--- config.mk ---
export PLATFORM = asap7
export DESIGN_NAME = rpn_stack_ctrl_flat
export DESIGN_NICKNAME = d
export VERILOG_FILES = /design/src/rtl/rpn_pkg.sv /design/src/rtl/rpn_stack_ctrl_if.sv /design/src/rtl/rpn_operand_stack.sv /design/src/rtl/rpn_stack_ctrl.sv /design/src/flat_wrapper.sv
export SDC_FILE = /design/constraint.sdc
export NUM_CORES = 1
export LEC_CHECK = 0
export ABC_AREA = 1
export BUFFER_PORTS_ARGS = -buffer_cell BUFx3_ASAP7_75t_R
export CORE_MARGIN = 1
export CORE_UTILIZATION = 30
export CORNER = WC
export DETAILED_ROUTE_END_ITERATION = 8
export MAX_ROUTING_LAYER = M5
export REMOVE_ABC_BUFFERS = 1
export SLEW_MARGIN = 20
export SYNTH_ARGS = -nofsm -noshare
export SYNTH_HDL_FRONTEND = slang
export SYNTH_HIERARCHICAL = 1
export SYNTH_MINIMUM_KEEP_SIZE = 0
export SYNTH_SLANG_ARGS = --single-unit
--- constraint.sdc ---
# times in ps, capacitances in fF
create_clock -name clk -period 538 [get_ports clk]
set_clock_uncertainty 5 [all_clocks]
set_input_delay 107.6 -clock clk [delete_from_list [all_inputs] [get_ports clk]]
set_output_delay 107.6 -clock clk [all_outputs]
set_load 2 [all_outputs]
--- src/rtl/rpn_pkg.sv ---
// Shared types and constants for the RPN stack controller.
package rpn_pkg;

   localparam int unsigned OPCODE_W = 3;

   typedef enum logic [2:0] {
      IDLE      = 3'd0,
      PUSH      = 3'd1,
      POP_B     = 3'd2,
      POP_A     = 3'd3,
      EXEC      = 3'd4,
      WRITEBACK = 3'd5,
      UNDO      = 3'd6,
      ERROR     = 3'd7
   } rpnState_t;

   typedef enum logic [1:0] {
      UNDO_NONE = 2'd0,
      UNDO_PUSH = 2'd1,
      UNDO_EXEC = 2'd2
   } undoKind_t;

endpackage

--- src/rtl/rpn_stack_ctrl_if.sv ---
// Pulse/operand/ALU/status bundle between the RPN controller and its environment.
interface rpn_stack_ctrl_if #(
   parameter int unsigned WIDTH = 16,
   parameter int unsigned DEPTH = 4
);
   import rpn_pkg::*;

   localparam int unsigned DEPTH_W = $clog2(DEPTH + 1);

   logic [WIDTH-1:0]    DataIn;
   logic [OPCODE_W-1:0] OpCodeIn;
   logic                EnterPulse;
   logic                ExecPulse;
   logic                UndoPulse;
   logic [WIDTH-1:0]    AluResult;

   logic [WIDTH-1:0]    out_OperandA;
   logic [WIDTH-1:0]    out_OperandB;
   logic [OPCODE_W-1:0] out_OpCode;
   logic [WIDTH-1:0]    out_Top;
   logic [DEPTH_W-1:0]  out_Depth;
   logic                out_Busy;
   logic                out_Error;
   logic [2:0]          out_Status;

   modport master (
      output DataIn, OpCodeIn, EnterPulse, ExecPulse, UndoPulse, AluResult,
      input  out_OperandA, out_OperandB, out_OpCode, out_Top, out_Depth,
             out_Busy, out_Error, out_Status
   );

   modport slave (
      input  DataIn, OpCodeIn, EnterPulse, ExecPulse, UndoPulse, AluResult,
      output out_OperandA, out_OperandB, out_OpCode, out_Top, out_Depth,
             out_Busy, out_Error, out_Status
   );

endinterface

--- src/rtl/rpn_operand_stack.sv ---
// Operand stack: register array plus entry count; push, pop and top-overwrite ports.
module rpn_operand_stack #(
   parameter int unsigned WIDTH   = 16,
   parameter int unsigned DEPTH   = 4,
   parameter int unsigned DEPTH_W = $clog2(DEPTH + 1)
) (
   input  logic               clk,
   input  logic               reset,
   input  logic               push,
   input  logic [WIDTH-1:0]   pushData,
   input  logic               pop,
   input  logic               overwrite,
   input  logic [WIDTH-1:0]   overwriteData,
   output logic [WIDTH-1:0]   top,
   output logic [DEPTH_W-1:0] depth
);

   localparam int unsigned IDX_W = $clog2(DEPTH);

   logic [WIDTH-1:0]   entries [DEPTH];
   logic [DEPTH_W-1:0] count;
   logic [IDX_W-1:0]   topIdx;
   logic [IDX_W-1:0]   freeIdx;

   assign freeIdx = IDX_W'(count);
   assign topIdx  = IDX_W'(count - DEPTH_W'(1));

   // Overwrite targets the current top; push targets the first free slot, so both may fire together.
   always_ff @(posedge clk) begin
      if (reset) begin
         count <= '0;
         for (int i = 0; i < DEPTH; i++) entries[i] <= '0;
      end else begin
         if (overwrite) entries[topIdx] <= overwriteData;
         if (push) entries[freeIdx] <= pushData;
         count <= count + DEPTH_W'(push) - DEPTH_W'(pop);
      end
   end

   assign top   = (count == '0) ? '0 : entries[topIdx];
   assign depth = count;

endmodule

--- src/rtl/rpn_stack_ctrl.sv ---
// Reverse-Polish sequencing controller for the calculator ALU datapath.
// Optional single-level undo is built when RPN_UNDO_EN is defined.
module rpn_stack_ctrl
   import rpn_pkg::*;
#(
   parameter int unsigned WIDTH = 16,
   parameter int unsigned DEPTH = 4
) (
   input logic              clk,
   input logic              reset,
   rpn_stack_ctrl_if.slave  bus
);

   localparam int unsigned DEPTH_W = $clog2(DEPTH + 1);

   rpnState_t          state;
   rpnState_t          nextState;
   logic [WIDTH-1:0]   hold;
   logic [WIDTH-1:0]   stackTop;
   logic [DEPTH_W-1:0] depth;
   logic               pushEn;
   logic               popEn;
   logic               overwriteEn;
   logic [WIDTH-1:0]   pushData;
   logic               holdLoad;
   logic               opLoad;
   logic               loadA;
   logic               loadB;
   logic               anyPulse;

`ifdef RPN_UNDO_EN
   undoKind_t undoKind;
   undoKind_t undoKindNext;

   assign anyPulse = bus.EnterPulse | bus.ExecPulse | bus.UndoPulse;
`else
   logic unusedUndo;

   assign unusedUndo = bus.UndoPulse;
   assign anyPulse   = bus.EnterPulse | bus.ExecPulse;
`endif

   rpn_operand_stack #(.WIDTH(WIDTH), .DEPTH(DEPTH), .DEPTH_W(DEPTH_W)) u_stack (
      .clk           (clk),
      .reset         (reset),
      .push          (pushEn),
      .pushData      (pushData),
      .pop           (popEn),
      .overwrite     (overwriteEn),
      .overwriteData (bus.out_OperandA),
      .top           (stackTop),
      .depth         (depth)
   );

   always_ff @(posedge clk) begin
      if (reset) state <= IDLE;
      else       state <= nextState;
   end

   // Next-state and stack sequencing; pulses are only looked at in IDLE and ERROR.
   always_comb begin
      nextState   = state;
      pushEn      = 1'b0;
      popEn       = 1'b0;
      overwriteEn = 1'b0;
      pushData    = hold;
      holdLoad    = 1'b0;
      opLoad      = 1'b0;
      loadA       = 1'b0;
      loadB       = 1'b0;
`ifdef RPN_UNDO_EN
      undoKindNext = undoKind;
`endif
      case (state)
         IDLE: begin
            if (bus.EnterPulse) begin
               if (depth == DEPTH_W'(DEPTH)) begin
                  nextState = ERROR;
               end else begin
                  holdLoad  = 1'b1;
                  nextState = PUSH;
               end
            end else if (bus.ExecPulse) begin
               if (depth < DEPTH_W'(2)) begin
                  nextState = ERROR;
               end else begin
                  opLoad    = 1'b1;
                  nextState = POP_B;
               end
            end
`ifdef RPN_UNDO_EN
            else if (bus.UndoPulse && (undoKind != UNDO_NONE)) begin
               nextState = UNDO;
            end
            if (nextState == ERROR) undoKindNext = UNDO_NONE;
`endif
         end
         PUSH: begin
            pushEn    = 1'b1;
            nextState = IDLE;
`ifdef RPN_UNDO_EN
            undoKindNext = UNDO_PUSH;
`endif
         end
         POP_B: begin
            popEn     = 1'b1;
            loadB     = 1'b1;
            nextState = POP_A;
         end
         POP_A: begin
            popEn     = 1'b1;
            loadA     = 1'b1;
            nextState = EXEC;
         end
         EXEC: nextState = WRITEBACK;
         WRITEBACK: begin
            pushEn    = 1'b1;
            pushData  = bus.AluResult;
            nextState = IDLE;
`ifdef RPN_UNDO_EN
            undoKindNext = UNDO_EXEC;
`endif
         end
         UNDO: begin
`ifdef RPN_UNDO_EN
            // Exec undo: result slot gets A back, then B is pushed on top of it.
            if (undoKind == UNDO_PUSH) begin
               popEn = 1'b1;
            end else if (undoKind == UNDO_EXEC) begin
               overwriteEn = 1'b1;
               pushEn      = 1'b1;
               pushData    = bus.out_OperandB;
            end
            undoKindNext = UNDO_NONE;
`endif
            nextState = IDLE;
         end
         ERROR: begin
            if (anyPulse) nextState = IDLE;
         end
         default: nextState = IDLE;
      endcase
   end

`ifdef RPN_UNDO_EN
   always_ff @(posedge clk) begin
      if (reset) undoKind <= UNDO_NONE;
      else       undoKind <= undoKindNext;
   end
`endif

   always_ff @(posedge clk) begin
      if (reset) begin
         hold             <= '0;
         bus.out_OperandA <= '0;
         bus.out_OperandB <= '0;
         bus.out_OpCode   <= '0;
      end else begin
         if (holdLoad) hold             <= bus.DataIn;
         if (opLoad)   bus.out_OpCode   <= bus.OpCodeIn;
         if (loadB)    bus.out_OperandB <= stackTop;
         if (loadA)    bus.out_OperandA <= stackTop;
      end
   end

   assign bus.out_Top    = stackTop;
   assign bus.out_Depth  = depth;
   assign bus.out_Status = 3'(state);
   assign bus.out_Busy   = (state != IDLE) && (state != ERROR);
   assign bus.out_Error  = (state == ERROR);

endmodule

--- src/flat_wrapper.sv ---
// flat-port wrapper written by rule: the top's interface ports become plain ports
module rpn_stack_ctrl_flat import rpn_pkg::*;
#(
   parameter int unsigned WIDTH = 16,
   parameter int unsigned DEPTH = 4
)
  (clk, reset, bus_DataIn, bus_OpCodeIn, bus_EnterPulse, bus_ExecPulse, bus_UndoPulse, bus_AluResult, bus_out_OperandA, bus_out_OperandB, bus_out_OpCode, bus_out_Top, bus_out_Depth, bus_out_Busy, bus_out_Error, bus_out_Status);
  rpn_stack_ctrl_if #(.WIDTH(WIDTH), .DEPTH(DEPTH)) bus_i ();
  input logic clk;
  input logic reset;
  input wire logic [$bits(bus_i.DataIn)-1:0] bus_DataIn;
  input wire logic [$bits(bus_i.OpCodeIn)-1:0] bus_OpCodeIn;
  input wire logic [$bits(bus_i.EnterPulse)-1:0] bus_EnterPulse;
  input wire logic [$bits(bus_i.ExecPulse)-1:0] bus_ExecPulse;
  input wire logic [$bits(bus_i.UndoPulse)-1:0] bus_UndoPulse;
  input wire logic [$bits(bus_i.AluResult)-1:0] bus_AluResult;
  output wire logic [$bits(bus_i.out_OperandA)-1:0] bus_out_OperandA;
  output wire logic [$bits(bus_i.out_OperandB)-1:0] bus_out_OperandB;
  output wire logic [$bits(bus_i.out_OpCode)-1:0] bus_out_OpCode;
  output wire logic [$bits(bus_i.out_Top)-1:0] bus_out_Top;
  output wire logic [$bits(bus_i.out_Depth)-1:0] bus_out_Depth;
  output wire logic [$bits(bus_i.out_Busy)-1:0] bus_out_Busy;
  output wire logic [$bits(bus_i.out_Error)-1:0] bus_out_Error;
  output wire logic [$bits(bus_i.out_Status)-1:0] bus_out_Status;
  assign bus_i.DataIn = bus_DataIn;
  assign bus_i.OpCodeIn = bus_OpCodeIn;
  assign bus_i.EnterPulse = bus_EnterPulse;
  assign bus_i.ExecPulse = bus_ExecPulse;
  assign bus_i.UndoPulse = bus_UndoPulse;
  assign bus_i.AluResult = bus_AluResult;
  assign bus_out_OperandA = bus_i.out_OperandA;
  assign bus_out_OperandB = bus_i.out_OperandB;
  assign bus_out_OpCode = bus_i.out_OpCode;
  assign bus_out_Top = bus_i.out_Top;
  assign bus_out_Depth = bus_i.out_Depth;
  assign bus_out_Busy = bus_i.out_Busy;
  assign bus_out_Error = bus_i.out_Error;
  assign bus_out_Status = bus_i.out_Status;
  rpn_stack_ctrl #(.WIDTH(WIDTH), .DEPTH(DEPTH)) u_core (.clk(clk), .reset(reset), .bus(bus_i));
endmodule
# After elaboration in Yosys (flattened, before gate mapping)
# Memory sizes are Yosys's and may differ from the RTL's.
# Cells that the tools add are included.
totals:
  ram_bits: 64
  wordCells: 59
  inputBits: 40
  n_memories: 1
  ff_bits: 57
  out_inout_bits: 59
classes:
  bitwise: 1
  muxes: 27
  n_reduce_logical: 9
  add_sub_neg: 3
  n_lt_le_gt_ge: 1
  n_eq_ne: 11
mem_list:
  columns: ["name", "depth", "width", "rd", "rd_ports_with_merged_regs", "wr", "line", "rtl"]
  rows:
  - ["u_core.u_stack.entries", 4, 16, 1, 0, 4, "rpn_operand_stack.sv:20", "logic [WIDTH-1:0] entries [DEPTH];"]
op_table:
  columns: ["op", "n"]
  rows:
  - ["$mux 16", 3]
  - ["$pmux 3 s6", 1]
  - ["$mux 1", 17]
  - ["$reduce_or 16->1", 1]
  - ["$eq 3x3->1 const B", 5]
  - ["$mux 3", 5]
  - ["$eq 3x2->1 const B", 2]
  - ["$logic_not 3->1", 2]
  - ["$ne 3x3->1 const B", 2]
  - ["$reduce_or 2->1", 2]
  - ["$add 3x1->3", 1]
  - ["$eq 3x1->1 const B", 1]
  - ["$lt 3x2->1 const B", 1]
  - ["$reduce_bool 3->1", 1]
  - ["$reduce_or 3->1", 1]
  - ["$sub 3x1->3", 1]
  - ["$mux 2", 1]
  - ["$ne 2x1->1 const B", 1]
  - ["$reduce_and 2->1", 1]
  - ["$sub 2x1->2 const B", 1]
  - ["$logic_and 1x1->1", 1]
  - ["$or 1x1->1", 1]

# Longest topological paths before layout
# Gate-level depths: netlist of run 1.
logic_depth:
  depth_word: 8
  ltp_mapped: 10
  ltp_nobuf: 8

# Hierarchy
# The synthesis of run 1 kept the hierarchy.
by_module_without_submodules:
  columns: ["mod", "instances", "cells_each", "area_each_um2", "seq_area_each_um2"]
  rows:
  - ["rpn_operand_stack", 1, 609, 70.917, 19.537]
  - ["rpn_stack_ctrl", 1, 341, 42.909, 15.746]

# Worst setup path before layout of run 1
# No wires, ideal clock.
synth_timing:
  path_type: "register to output"
  startpoint: "reg u_core.u_stack.count[1] (netlist: u_core/u_stack/depth[1])"
  endpoint: "out bus_out_Top[10]"
  arrival_ps: 342.3
  setup_slack_ps: 83.1
  required_time_ps: 425.4
  path_stages_with_launch: 6
  path_buffers: 2
  path_cell_list: "DFFHQNx1 -> BUFx6f -> NAND2x1 -> NOR2x1 -> BUFx2 -> AOI21x1"
synth_between:
  elab_chain_cells: 3
  word_cells_on_any_way: 4
  cone_classes: "add/sub: 1; mux: 1; reduce/logical: 1; memory: 1"
synth_lines:
  columns: ["element", "line", "rtl"]
  rows:
  - ["start, declared", "rpn_operand_stack.sv:21", "logic [DEPTH_W-1:0] count;"]
  - ["start signal, assigned", "rpn_operand_stack.sv:36", "count <= count + DEPTH_W'(push) - DEPTH_W'(pop);"]
  - ["$sub 2x1->2", "rpn_operand_stack.sv:26", "assign topIdx = IDX_W'(count - DEPTH_W'(1));"]
  - ["$mem_v2 4x16", null, null]
  - ["$mux 16 *", "rpn_operand_stack.sv:40", "assign top = (count == '0) ? '0 : entries[topIdx];"]
  - ["end, declared", "flat_wrapper.sv:20", "output wire logic [$bits(bus_i.out_Top)-1:0] bus_out_Top;"]
# Every way passes the cells marked *; elsewhere a longest branch is shown, timed or not.

# Worst setup path after layout of run 1
layout_timing:
  startpoint: "reg u_core.u_stack.count[0] (netlist: u_core/u_stack/depth[0])"
  endpoint: "out bus_out_Top[8]"
# The elaborated chain is that of the path after synthesis.

==> out/metrics.sh, run 1 <==
RUN_STATUS='finished, violations left'
FAILED_CHECKS='max-slew violations, negative setup slack'
CTS_MADE_BUFFERS=17
HOLD_FIX_BUFFER_COUNT_AFTER_CTS=0
CTS.ROOT.BUFFER_CELL='BUFx4_ASAP7_75t_R'
CRITICAL_PATH.N_BUFFERS_INVERTERS=3
DOMINANTREGCELLSYNTH='DFFHQNx1_ASAP7_75t_R'
M3_LENGTH_MM=1.28
POST-ROUTE-DRC-COUNT=0
HOLD_PATH.CLASS='input port to flop'
DIE_AREA_UM2=461
NUMBER_OF_DISTINCT_LIBRARY_CELLS_AFTER_SYNTHESIS=30
IO_BUFFERS=97
YOSYSWARNINGS=34
LEAKAGE_nW=1730
DETAIL_ROUTE.VIAS_PER_CELL=6.41
NUM-NETS-FINAL=1124
TIMING.FINAL.CRIT_SHARE_PCT=104
POST-ROUTE-MIN-PERIOD_PS=560
REQUIRED_PS=425
POSTLAYOUTCOREUTIL_PCT=35.7
MAXSLEWVIOLCOUNT=64
WORST_SETUP_PATH_START_KIND='flop'
WORSTPATHMAXFANOUT=4
FIN_CELLS=1234
CTS_MAX_LEVEL=4
WORSTMARGINPINSLEW_PS=329
CRIT_PATH_CELL_TRACE='BUFx6f, NOR2x2, BUFx10, AOI22x1, AOI21x1, BUFx3'
MAXCLOCKFREQUENCY_MHz=1790
NUMBER_OF_SYNTHESIZED_REGISTER_BITS=121
FINAL_SUM_OF_NEGATIVE_SETUP_SLACK_PS=-267
DR_WL_CELL_UM=2.25
CRITICAL-PATH-TOP-DELAY-FAMILY='buffers and inverters'
TIMING.SLEW.HEADROOM_PCT=-2.95
DIE_W_UM=21.5
BOUNDARY_PIN_COUNT=99
GRT_SETUP_UNREPAIRED='yes'
POSTSYNTH.ASYNCRESETSHARE_PCT=0
CRITPATHARRIVALTIME_PS=447
POWER.IR.VDD_WORST_V=0.00283
WORSTSKEWPAIRLATENCY_PS=125
FIRST_PASS_ITERS=4
WORSTSETUPPATHTYPE='flop to primary output'
P_PER_AREA_mW_PER_MM2=7390
CLOCK_SINK_COUNT=121
COREAREA_UM2=373
NUMBER_OF_GLOBAL_ROUTE_VIAS_BEFORE_REPAIR=7344
GRT_FIRST_PASS_WIRELENGTH_MM=4.14
SYNTH_AREA_PER_CELL_UM2=0.120
POST_SYNTH_DESIGN_CELL_AREA_UM2=114
DIE_H_UM=21.5
RATIO_OF_CELLS_WITH_DRIVE_ABOVE_1_IN_THE_FINAL_LAYOUT_PCT=23.2
GRT_MAX_DEGREE=53
NUMBER_OF_ROWS_CREATED_AT_FLOORPLAN=71
OVERFLOW=0
WORSTSETUPENDPOINTTYPE='primary output'
PEAK_PER_STAGE_DELAY_ON_THE_CRITICAL_PATH_PS=110
HOLD_VIOLATIONS=0
INITIALDRTVIOLATIONCOUNT=72
DEEPEST_CLOCK_PATH_BUFFER_COUNT=2
FINALWIRELENGTH_MM=2.78
REPORT.POWER.TOTAL_mW=0.984
CTS_TREE='built'
TIMING.CRITICAL_PATH.SLOWEST_STAGE_CELL='DFFHQNx2_ASAP7_75t_R'
INITIAL_CORE_UTIL_PCT=30.5
DETAILROUTE.WIRELENGTH.M4_UM=169
FINALWEIGHTEDCONGESTION=0.592
WORST_SLACK_SETUP_FINAL_PS=-21.6
SEQ_AREA_FRAC_SYNTH_PCT=31.0
SYNTHTOLAYOUTAREAGROWTH_PCT=16.9
GRT_USAGE_PCT=9.67
WORST_SETUP_HOLD_PATH_CLK_SLEW_PS=22
REPORT.FINAL.SETUP_VIOL=16
POST-DP-HPWL_MM=1.74
PLACE_INST=1160
CAP_VIOL_MAX_COUNT=0
ROUTE.LAYER.M2.WL_MM=1.26
ANTENNA_VIOLATING_NETS_POST_ROUTE=0
NUM_ANTENNA_CELLS=0
SYNTHESIS.INSTANCES=950
VIAS=7914
-- through the flow --
stage | setup slack, ps | area [um2] | hold WS [ps]
2_1_floorplan | -128 | 108 | 69.2
3_3_place_gp | 38.8 | 123 | 71.0
3_5_place_dp | 38.1 | 123 | 71.4
4_1_cts | -36.9 | 132 | 8.93
5_1_grt | -44.8 | 133 | 5.77
6_report | -21.6 | 133 | 15.9
-- routing by layer --
metal | GRT usage [%] | share of wire, %
M6 | - | 0
M4 | 1.91 | 6.1
M2 | 18.3 | 45
M5 | 1.93 | 2.4
M3 | 14.1 | 46
M7 | - | 0
-- power breakdown --
part           total, mW  switching (mW)  internal, mW  leakage, nW
sequential         0.299          0.0182         0.280          315
clock              0.223          0.0834         0.139         95.5
combinational      0.463           0.287         0.174         1320
-- cell usage in the layout, fill, tap and decap left out, drive strengths merged --
cell type	count
AO21	16
NAND3	67
NOR2	167
INV	183
AND3	51
NAND2	110
OAI21	36
AND2	2
DFFHQN	121
FA	1
TIELO	3
AOI22	32
XOR2	2
AOI211	15
OR2	2
BUF	199
AOI21	64
OA21	19
NOR3	2
-- sequential cells by signal, indices dropped and copies added (netlist names) --
| name | cells |
|---|---|
| u_core/bus.out_OperandA | 16 |
| u_core/bus.out_Status | 3 |
| u_core/bus.out_OperandB | 16 |
| u_core/u_stack/entries | 64 |
| u_core/bus.out_OpCode | 3 |
| u_core/u_stack/depth | 3 |
| u_core/hold | 16 |
-- final timing paths --
kind / startpoint / cells after the start / slack [ps] / end
setup / recovery: u_core/u_stack/depth[0] / 6 / -22 / bus_out_Top[8]
hold / removal: bus_DataIn[6] / 3 / 16 / u_core/hold[6]
setup reg to reg: u_core/u_stack/depth[0] / 8 / 48 / u_core/u_stack/entries[3][2]
hold reg to reg: u_core/u_stack/entries[0][6] / 1 / 71 / u_core/u_stack/entries[0][6]
-- Yosys cell counts (2+ instances only) --
cell	count	area, um2
AOI211x1_ASAP7_75t_R	15	2.62
BUFx3_ASAP7_75t_R	14	1.22
INVx3_ASAP7_75t_R	3	0.219
NAND2x1_ASAP7_75t_R	103	9.01
BUFx2_ASAP7_75t_R	29	2.11
AND2x2_ASAP7_75t_R	2	0.175
AO21x1_ASAP7_75t_R	16	1.40
XOR2x2_ASAP7_75t_R	2	0.321
BUFx4f_ASAP7_75t_R	2	0.233
BUFx6f_ASAP7_75t_R	9	1.31
AOI22x1_ASAP7_75t_R	32	4.67
OAI21x1_ASAP7_75t_R	36	4.20
NAND2x2_ASAP7_75t_R	7	1.02
DFFHQNx1_ASAP7_75t_R	121	35.3
NAND3x1_ASAP7_75t_R	66	10.6
OR2x2_ASAP7_75t_R	2	0.175
AOI21x1_ASAP7_75t_R	64	7.46
NOR2x2_ASAP7_75t_R	9	1.31
INVx2_ASAP7_75t_R	3	0.175
NOR3x1_ASAP7_75t_R	2	0.321
OA21x2_ASAP7_75t_R	19	1.94
INVx1_ASAP7_75t_R	176	7.70
AND3x1_ASAP7_75t_R	50	4.37
BUFx12f_ASAP7_75t_R	5	1.31
NOR2x1_ASAP7_75t_R	158	13.8
-- kinds of logic (layout without fill, tap and decap cells) --
family / count (synthesis) / after routing / share of synthesized area, %
DFF: 121 / 121 / 31.0
AOI/OAI and AO/OA: 182 / 182 / 19.6
buffers and inverters: 242 / 382 / 12.6
other: 1 / 3 / 0.0384
xor gates and xnor gates: 2 / 2 / 0.282
adders and majority gates: 1 / 1 / 0.179
and+or+nand+nor: 401 / 401 / 36.3
-- what timing repair did --
| action | in CTS | in global routing |
|---|---|---|
| setup endpoints to repair | 16 | 16 |
| pin swaps | 9 | 9 |
| cloned | 7 | 0 |
| setup buffers | 22 | 17 |
| resized for setup | 41 | 6 |
-- layout make-up --
| class | instances | area, um2 |
|---|---|---|
| Timing Repair Buffer | 171 | 16.2 |
| Tie cell | 3 | 0.131 |
| Clock buffer | 28 | 4.83 |
| Tap cell | 142 | 4.14 |
| Sequential cell | 121 | 35.3 |
| Fill cell | 1805 | 240 |
| Inverter | 183 | 8.25 |
| Multi-Input combinational cell | 586 | 64.3 |
-- tightest hold or removal path: cells and delay by family --
family,cells,cell delay (ps)
AOI/OAI and AO/OA,1,16
buffers and inverters,1,22
and+or+nand+nor,1,20
No activity file was read; power rests on OpenSTA's default activity.
==> run 2: changes to the inputs <==
--- a/config.mk
+++ b/config.mk
@@ -8,10 +8,11 @@
 export ABC_AREA = 1
 export BUFFER_PORTS_ARGS = -buffer_cell BUFx3_ASAP7_75t_R
 export CORE_MARGIN = 1
-export CORE_UTILIZATION = 30
+export CORE_UTILIZATION = 60
 export CORNER = WC
 export DETAILED_ROUTE_END_ITERATION = 8
 export MAX_ROUTING_LAYER = M5
+export PLACE_DENSITY = 0.83
 export REMOVE_ABC_BUFFERS = 1
 export SLEW_MARGIN = 20
 export SYNTH_ARGS = -nofsm -noshare
==> run 2 against run 1 <==
The run still ends with max-slew violations, negative setup slack unresolved. Clock power up 4%. Total power rose by 1.1%. Non-clock buffer count decreased by 2. Sequential power about the same. Flip-flop and latch count unchanged. Setup slack got worse by 5.7 ps. Critical path type unchanged. Critical endpoint is now bus_out_Top[9]. Highest routed layer unchanged.
==> out/metrics.sh, run 2 (synthesized netlist as in run 1, its figures left out) <==
DP_WORST_SETUP_SLACK_PS=39.9
WORST_SLACK_SETUP_FINAL_PS=-27.2
CTS_MAX_LEVEL=4
GRT_FIRST_PASS_WIRELENGTH_MM=3.76
DR_WL_CELL_UM=2.05
CRITPATHARRIVALTIME_PS=453
SYNTHTOLAYOUTAREAGROWTH_PCT=16.0
CAP_VIOL_MAX_COUNT=0
DETAIL_ROUTE.VIAS_PER_CELL=6.75
R2R-END='u_core/u_stack/entries[3][1]'
SEQUENTIAL_CELL_AREA_UM2=35.3
NUM-NETS-FINAL=1122
FINALINSTANCEAREA_UM2=132
WORSTPATHMAXFANOUT=5
POST-ROUTE-DRC-COUNT=0
LEAKAGE_nW=1730
POWER.IR.VDD_WORST_V=0.00242
POST-ROUTE-MIN-PERIOD_PS=565
DEEPEST_CLOCK_PATH_BUFFER_COUNT=2
R2R.WORST_PATH.CELLS=7
NUM_ANTENNA_CELLS=0
MAX_FLOP_REGISTER='u_core/u_stack/entries'
CLOCK_SINK_COUNT=121
TIMING.FINAL.CRIT_SHARE_PCT=105
WORSTSETUPENDPOINTTYPE='primary output'
POST-DP-HPWL_MM=1.51
RATIO_OF_CELLS_WITH_DRIVE_ABOVE_1_IN_THE_FINAL_LAYOUT_PCT=23.4
HOLD_VIOLATIONS=0
IO_BUFFERS=97
LAYOUT.CELLS.MOST_COMMON='INVx1_ASAP7_75t_R'
FAILED_CHECKS='max-slew violations, negative setup slack'
WORSTSETUPPATHTYPE='flop to primary output'
NFILLCELLS=924
MAXSLEWVIOLCOUNT=32
CTS_TREE='built'
ANTENNA_VIOLATING_NETS_POST_ROUTE=0
FINAL_SUM_OF_NEGATIVE_SETUP_SLACK_PS=-332
INITIAL_CORE_UTIL_PCT=61.5
WORSTMARGINPINSLEW_PS=326
POSTLAYOUTCOREUTIL_PCT=71.3
WORSTSETUPSTARTPOINT='u_core/u_stack/depth[0]'
GRT_USAGE_PCT=15.7
RUN_STATUS='finished, violations left'
NUMBER_OF_GLOBAL_ROUTE_VIAS_BEFORE_REPAIR=7651
CTS.ROOT.BUFFER_CELL='BUFx4_ASAP7_75t_R'
VIAS=8062
GRT_SETUP_UNREPAIRED='yes'
BOUNDARY_PIN_COUNT=99
CTS_MADE_BUFFERS=17
WORSTSKEWPAIRLATENCY_PS=123
WORSTREG2REGSTART='u_core/bus.out_Status[0]'
WORSTSETUPENDPOINT='bus_out_Top[9]'
INITIALDRTVIOLATIONCOUNT=153
DPL_CELL_AREA_UM2=122
NUMBER_OF_ROWS_CREATED_AT_FLOORPLAN=50
TIMING.SLEW.HEADROOM_PCT=-1.81
REPORT.FINAL.SETUP_VIOL=16
FINALWIRELENGTH_MM=2.44
GRT_MAX_DEGREE=54
MAXCLOCKFREQUENCY_MHz=1770
REPORT.POWER.TOTAL_mW=0.995
OVERFLOW=0
FINALWEIGHTEDCONGESTION=0.575
MULTI_INPUT_AREA_UM2=64.3
MOST-COMMON-LAYOUT-CELLS='INVx1_ASAP7_75t_R (176), NOR2x1_ASAP7_75t_R (156), DFFHQNx1_ASAP7_75t_R (119)'
REG2REG_SLACK_PS=48
REQUIRED_PS=425
LARGEST_REGISTER_FFS=64
WORST_SETUP_HOLD_PATH_CLK_SLEW_PS=21
COREAREA_UM2=185
DIE_H_UM=15.8
DIE_AREA_UM2=249
WORST_SETUP_PATH_START_KIND='flop'
HOLD_PATH.CLASS='input port to flop'
FIRST_PASS_ITERS=6
DIE_W_UM=15.8
P_PER_AREA_mW_PER_MM2=7530
## run 2: cell types whose count changed in the layout (fill, tap and decap cells not counted)
cell,change
BUFx4_ASAP7_75t_R,-1
BUFx3_ASAP7_75t_R,-1
INVx6_ASAP7_75t_R,-1
AND2x2_ASAP7_75t_R,-1
BUFx4f_ASAP7_75t_R,-1
INVx3_ASAP7_75t_R,+5
BUFx6f_ASAP7_75t_R,+2
BUFx24_ASAP7_75t_R,+1
DFFHQNx1_ASAP7_75t_R,-1
AND2x4_ASAP7_75t_R,+1
DFFHQNx2_ASAP7_75t_R,+1
BUFx12f_ASAP7_75t_R,-2
## run 2: routing by layer
layer | vias up | wire [um] | GRT usage (%)
M1 | 3223 | - | -
M4 | 68 | 249 | 3.24
M2 | 4283 | 937 | 27.8
M5 | 0 | 62 | 2.96
M6 | 0 | 0 | -
M3 | 488 | 1190 | 24.6
M7 | - | 0 | -
## run 2: power by group
part	total [mW]	internal [mW]	leakage, nW	switching, mW
Sequential	0.300	0.280	316	0.0190
Combinational	0.463	0.177	1310	0.285
Clock	0.233	0.147	103	0.0854
## run 2: timing repair
action	CTS	global route
endpoints found under the setup margin	16	17
hold buffers	0	0
gates cloned	4	2
resized for setup	27	5
setup buffers	30	9
pin swaps	17	18
## run 2: area by class of cell
type | count | share of cell area [%]
clock buffers | 28 | 3.76
clock inverters | 4 | 0.221
inverters | 183 | 6.21
multi-input cells | 586 | 48.7
flip-flops and latches | 121 | 26.7
well taps | 100 | 2.21
tie cells | 3 | 0.0993
repair buffers | 169 | 12.0
## run 2: metrics by stage
stage	std cells	hold WS, ps
floorplan	893	69.2
detailed placement	1117	71.5
CTS	1183	13.8
global route	1194	11.3
global placement	1117	71.0
finish	1194	17.1
## run 2: critical path, stage by stage (launching register included)
cell	delay, ps
DFFHQNx2_ASAP7_75t_R	108
BUFx3_ASAP7_75t_R	42
INVx3_ASAP7_75t_R	14
NOR2x2_ASAP7_75t_R	32
BUFx6f_ASAP7_75t_R	41
AOI22x1_ASAP7_75t_R	29
AOI21x1_ASAP7_75t_R	26
BUFx3_ASAP7_75t_R	36
## run 2: how the worst min path moves through the flow
stage                                 startpoint                      endpoint  slack [ps]  cells after the start
finish                           bus_OpCodeIn[0]      u_core/bus.out_OpCode[0]          17                      3
CTS                              bus_OpCodeIn[2]      u_core/bus.out_OpCode[2]          14                      3
detailed placement  u_core/u_stack/entries[0][2]  u_core/u_stack/entries[0][2]          72                      1
floorplan           u_core/u_stack/entries[0][0]  u_core/u_stack/entries[0][0]          69                      1
global placement    u_core/u_stack/entries[0][4]  u_core/u_stack/entries[0][4]          71                      1
global route                     bus_OpCodeIn[0]      u_core/bus.out_OpCode[0]          11                      3
==> run 3: changes to the inputs <==
--- a/config.mk
+++ b/config.mk
@@ -13,7 +13,6 @@
 export DETAILED_ROUTE_END_ITERATION = 8
 export MAX_ROUTING_LAYER = M5
 export PLACE_DENSITY = 0.83
-export REMOVE_ABC_BUFFERS = 1
 export SLEW_MARGIN = 20
 export SYNTH_ARGS = -nofsm -noshare
 export SYNTH_HDL_FRONTEND = slang
==> run 3 against run 2 <==
The flow finishes with violations (negative setup slack). Count of clock-buffer cells in the layout shrank 8. Flip-flop and latch count unchanged. Register-to-register slack got worse by 13 ps. Die area did not move. Highest routed layer unchanged.
==> out/metrics.sh, run 3 (synthesized netlist as in run 1, its figures left out) <==
INITIALDRTVIOLATIONCOUNT=170
WORSTSETUPPATHTYPE='flop to primary output'
PLACE_INST=1116
SEQUENTIAL_POWER_SHARE_PCT=29.9
WORST_SLACK_SETUP_FINAL_PS=-33.1
CRITPATHARRIVALTIME_PS=459
HOLD_VIOLATIONS=0
MAX_FLOP_REGISTER='u_core/u_stack/entries'
SYNTHTOLAYOUTAREAGROWTH_PCT=17.4
IO_BUFFERS=97
R2R-END='u_core/u_stack/entries[3][1]'
GRT_USAGE_PCT=14.8
LARGEST_REGISTER_FFS=64
NUMBER_OF_ROWS_CREATED_AT_FLOORPLAN=50
COREAREA_UM2=185
WORSTREG2REGSTART='u_core/u_stack/depth[1]'
GRT_FIRST_PASS_WIRELENGTH_MM=3.61
REPORT.POWER.TOTAL_mW=1.00
FIRST_PASS_ITERS=5
CLOCK_SINK_COUNT=121
DPL_CELL_AREA_UM2=122
DIE_W_UM=15.8
R2R.WORST_PATH.CELLS=9
P_INT_mW=0.599
CRITICAL_PATH.N_BUFFERS_INVERTERS=4
WORSTSKEWPAIRLATENCY_PS=125
DIE_AREA_UM2=249
REQUIRED_PS=425
WORSTSETUPENDPOINT='bus_out_Top[3]'
MOST-COMMON-LAYOUT-CELLS='INVx1_ASAP7_75t_R (176), NOR2x1_ASAP7_75t_R (156), DFFHQNx1_ASAP7_75t_R (120)'
MAXSLEWVIOLCOUNT=0
BOUNDARY_PIN_COUNT=99
HOLD_FIX_BUFFER_COUNT_AFTER_CTS=0
WORSTSETUPENDPOINTTYPE='primary output'
DEEPEST_CLOCK_PATH_BUFFER_COUNT=2
DIE_H_UM=15.8
PWR-SHARE-COMB_PCT=46.0
MAXCLOCKFREQUENCY_MHz=1750
RATIO_OF_CELLS_WITH_DRIVE_ABOVE_1_IN_THE_FINAL_LAYOUT_PCT=24.3
TIMING.FINAL.CRIT_SHARE_PCT=106
FINALINSTANCEAREA_UM2=134
NFILLCELLS=871
FIN_CELLS=1208
DR_WL_CELL_UM=2.00
FINALWIRELENGTH_MM=2.42
POWER.IR.VDD_WORST_V=0.00363
WORSTMARGINPINSLEW_PS=318
TIMING.SLEW.HEADROOM_PCT=0.708
INITIAL_CORE_UTIL_PCT=61.5
GRT_SETUP_UNREPAIRED='yes'
FAILED_CHECKS='negative setup slack'
POWER.CLOCK.FRACTION_PCT=24.1
LAYOUT.CELLS.MOST_COMMON='INVx1_ASAP7_75t_R'
P_PER_AREA_mW_PER_MM2=7500
TIMING.CRITICAL_PATH.SLOWEST_STAGE_CELL='DFFHQNx1_ASAP7_75t_R'
ANTENNA_VIOLATING_NETS_POST_ROUTE=0
CTS_MAX_LEVEL=4
WORSTSETUPSTARTPOINT='u_core/u_stack/depth[1]'
GRT_MAX_DEGREE=33
REPORT.FINAL.SETUP_VIOL=16
RUN_STATUS='finished, violations left'
REG2REG_SLACK_PS=35
NUMBER_OF_GLOBAL_ROUTE_VIAS_BEFORE_REPAIR=7606
CTS_TREE='built'
CTS_MADE_BUFFERS=17
PEAK_PER_STAGE_DELAY_ON_THE_CRITICAL_PATH_PS=84
VIAS=8084
WORST_SETUP_PATH_START_KIND='flop'
LEAKAGE_nW=1750
DP_WORST_SETUP_SLACK_PS=38.4
POST-ROUTE-DRC-COUNT=0
CRITICAL-PATH-TOP-DELAY-FAMILY='buffers and inverters'
OVERFLOW=0
WORST_SETUP_HOLD_PATH_CLK_SLEW_PS=23
FIN_WORST_HOLD_SLACK_PS=15.3
POST-ROUTE-MIN-PERIOD_PS=571
CRIT_PATH_CELL_TRACE='BUFx3, BUFx6f, NOR2x2, BUFx6f, AOI22x1, AOI21x1, BUFx3'
DETAIL_ROUTE.VIAS_PER_CELL=6.69
POWER.SWITCHING_FRACTION_PCT=40.1
POST-DP-HPWL_MM=1.59
FINALWEIGHTEDCONGESTION=0.605
HOLD_PATH.CLASS='input port to flop'
CTS.ROOT.BUFFER_CELL='BUFx4_ASAP7_75t_R'
WORSTPATHMAXFANOUT=9
P_SWITCHING_mW=0.402
CAP_VIOL_MAX_COUNT=0
NUM-NETS-FINAL=1136
NUM_ANTENNA_CELLS=0
CRIT_CELLS=7
[run 3: changes by cell type in the layout (fill, tap and decap cells not counted), sizes merged]
cell and delta:
BUF +6, INV +6, CKINVDC +2
[run 3: repair_timing]
action                                  CTS  global route
gates cloned                              2             6
endpoints found under the setup margin   17            16
hold endpoints to repair                  0             0
resized for setup                        12            27
pin swaps                                 4            15
setup buffers                            21            31
[run 3: final cells by class]
| type | count | area (um2) | area share, % |
|---|---|---|---|
| clock inverter | 12 | 1.68 | 1.25 |
| tie | 3 | 0.131 | 0.0982 |
| tap | 100 | 2.92 | 2.18 |
| inverter | 183 | 8.22 | 6.15 |
| multi-input combinational | 586 | 64.3 | 48.1 |
| sequential | 121 | 35.3 | 26.4 |
| clock buffer | 20 | 4.21 | 3.15 |
| timing repair buffer | 183 | 16.9 | 12.6 |
[run 3: power by group through the flow]
| stage | Sequential [mW] | Clock (mW) | Combinational, mW |
|---|---|---|---|
| after floorplan | 0.304 | 0 | 0.345 |
| after global placement | 0.308 | 0 | 0.397 |
| after detailed placement | 0.309 | 0 | 0.400 |
| after CTS | 0.299 | 0.243 | 0.423 |
| after global routing | 0.301 | 0.251 | 0.480 |
| final | 0.299 | 0.242 | 0.462 |
[run 3: worst min-delay path, stage by stage]
cell	delay (ps)
BUFx3_ASAP7_75t_R	22
NAND3x1_ASAP7_75t_R	21
AOI21x1_ASAP7_75t_R	15
[run 3: how the worst min path moves through the flow]
stage / start / end / cells past startpoint
final: bus_OpCodeIn[2] / u_core/bus.out_OpCode[2] / 3
after CTS: bus_OpCodeIn[1] / u_core/bus.out_OpCode[1] / 3
after global placement: u_core/u_stack/entries[0][10] / u_core/u_stack/entries[0][10] / 1
after global routing: bus_DataIn[1] / u_core/hold[1] / 3
after detailed placement: u_core/u_stack/entries[0][11] / u_core/u_stack/entries[0][11] / 1
after floorplan: u_core/u_stack/entries[0][0] / u_core/u_stack/entries[0][0] / 1
[run 3: metrics by stage]
step / util [%] / setup TNS, ps
floorplan: - / 0
global placement: 65.7 / 0
detailed placement: 65.7 / 0
CTS: 70.1 / -541
global route: 72.2 / -582
finish: 72.2 / -346
[run 3: routing by layer]
metal	up-vias	share of wire [%]	wire [um]	GRT usage, %
M7	-	0	0	-
M6	0	0	0	-
M5	0	2.4	58	2.71
M4	81	8.9	216	3.10
M3	469	52	1250	24.0
M2	4283	37	893	25.3
M1	3251	-	-	-
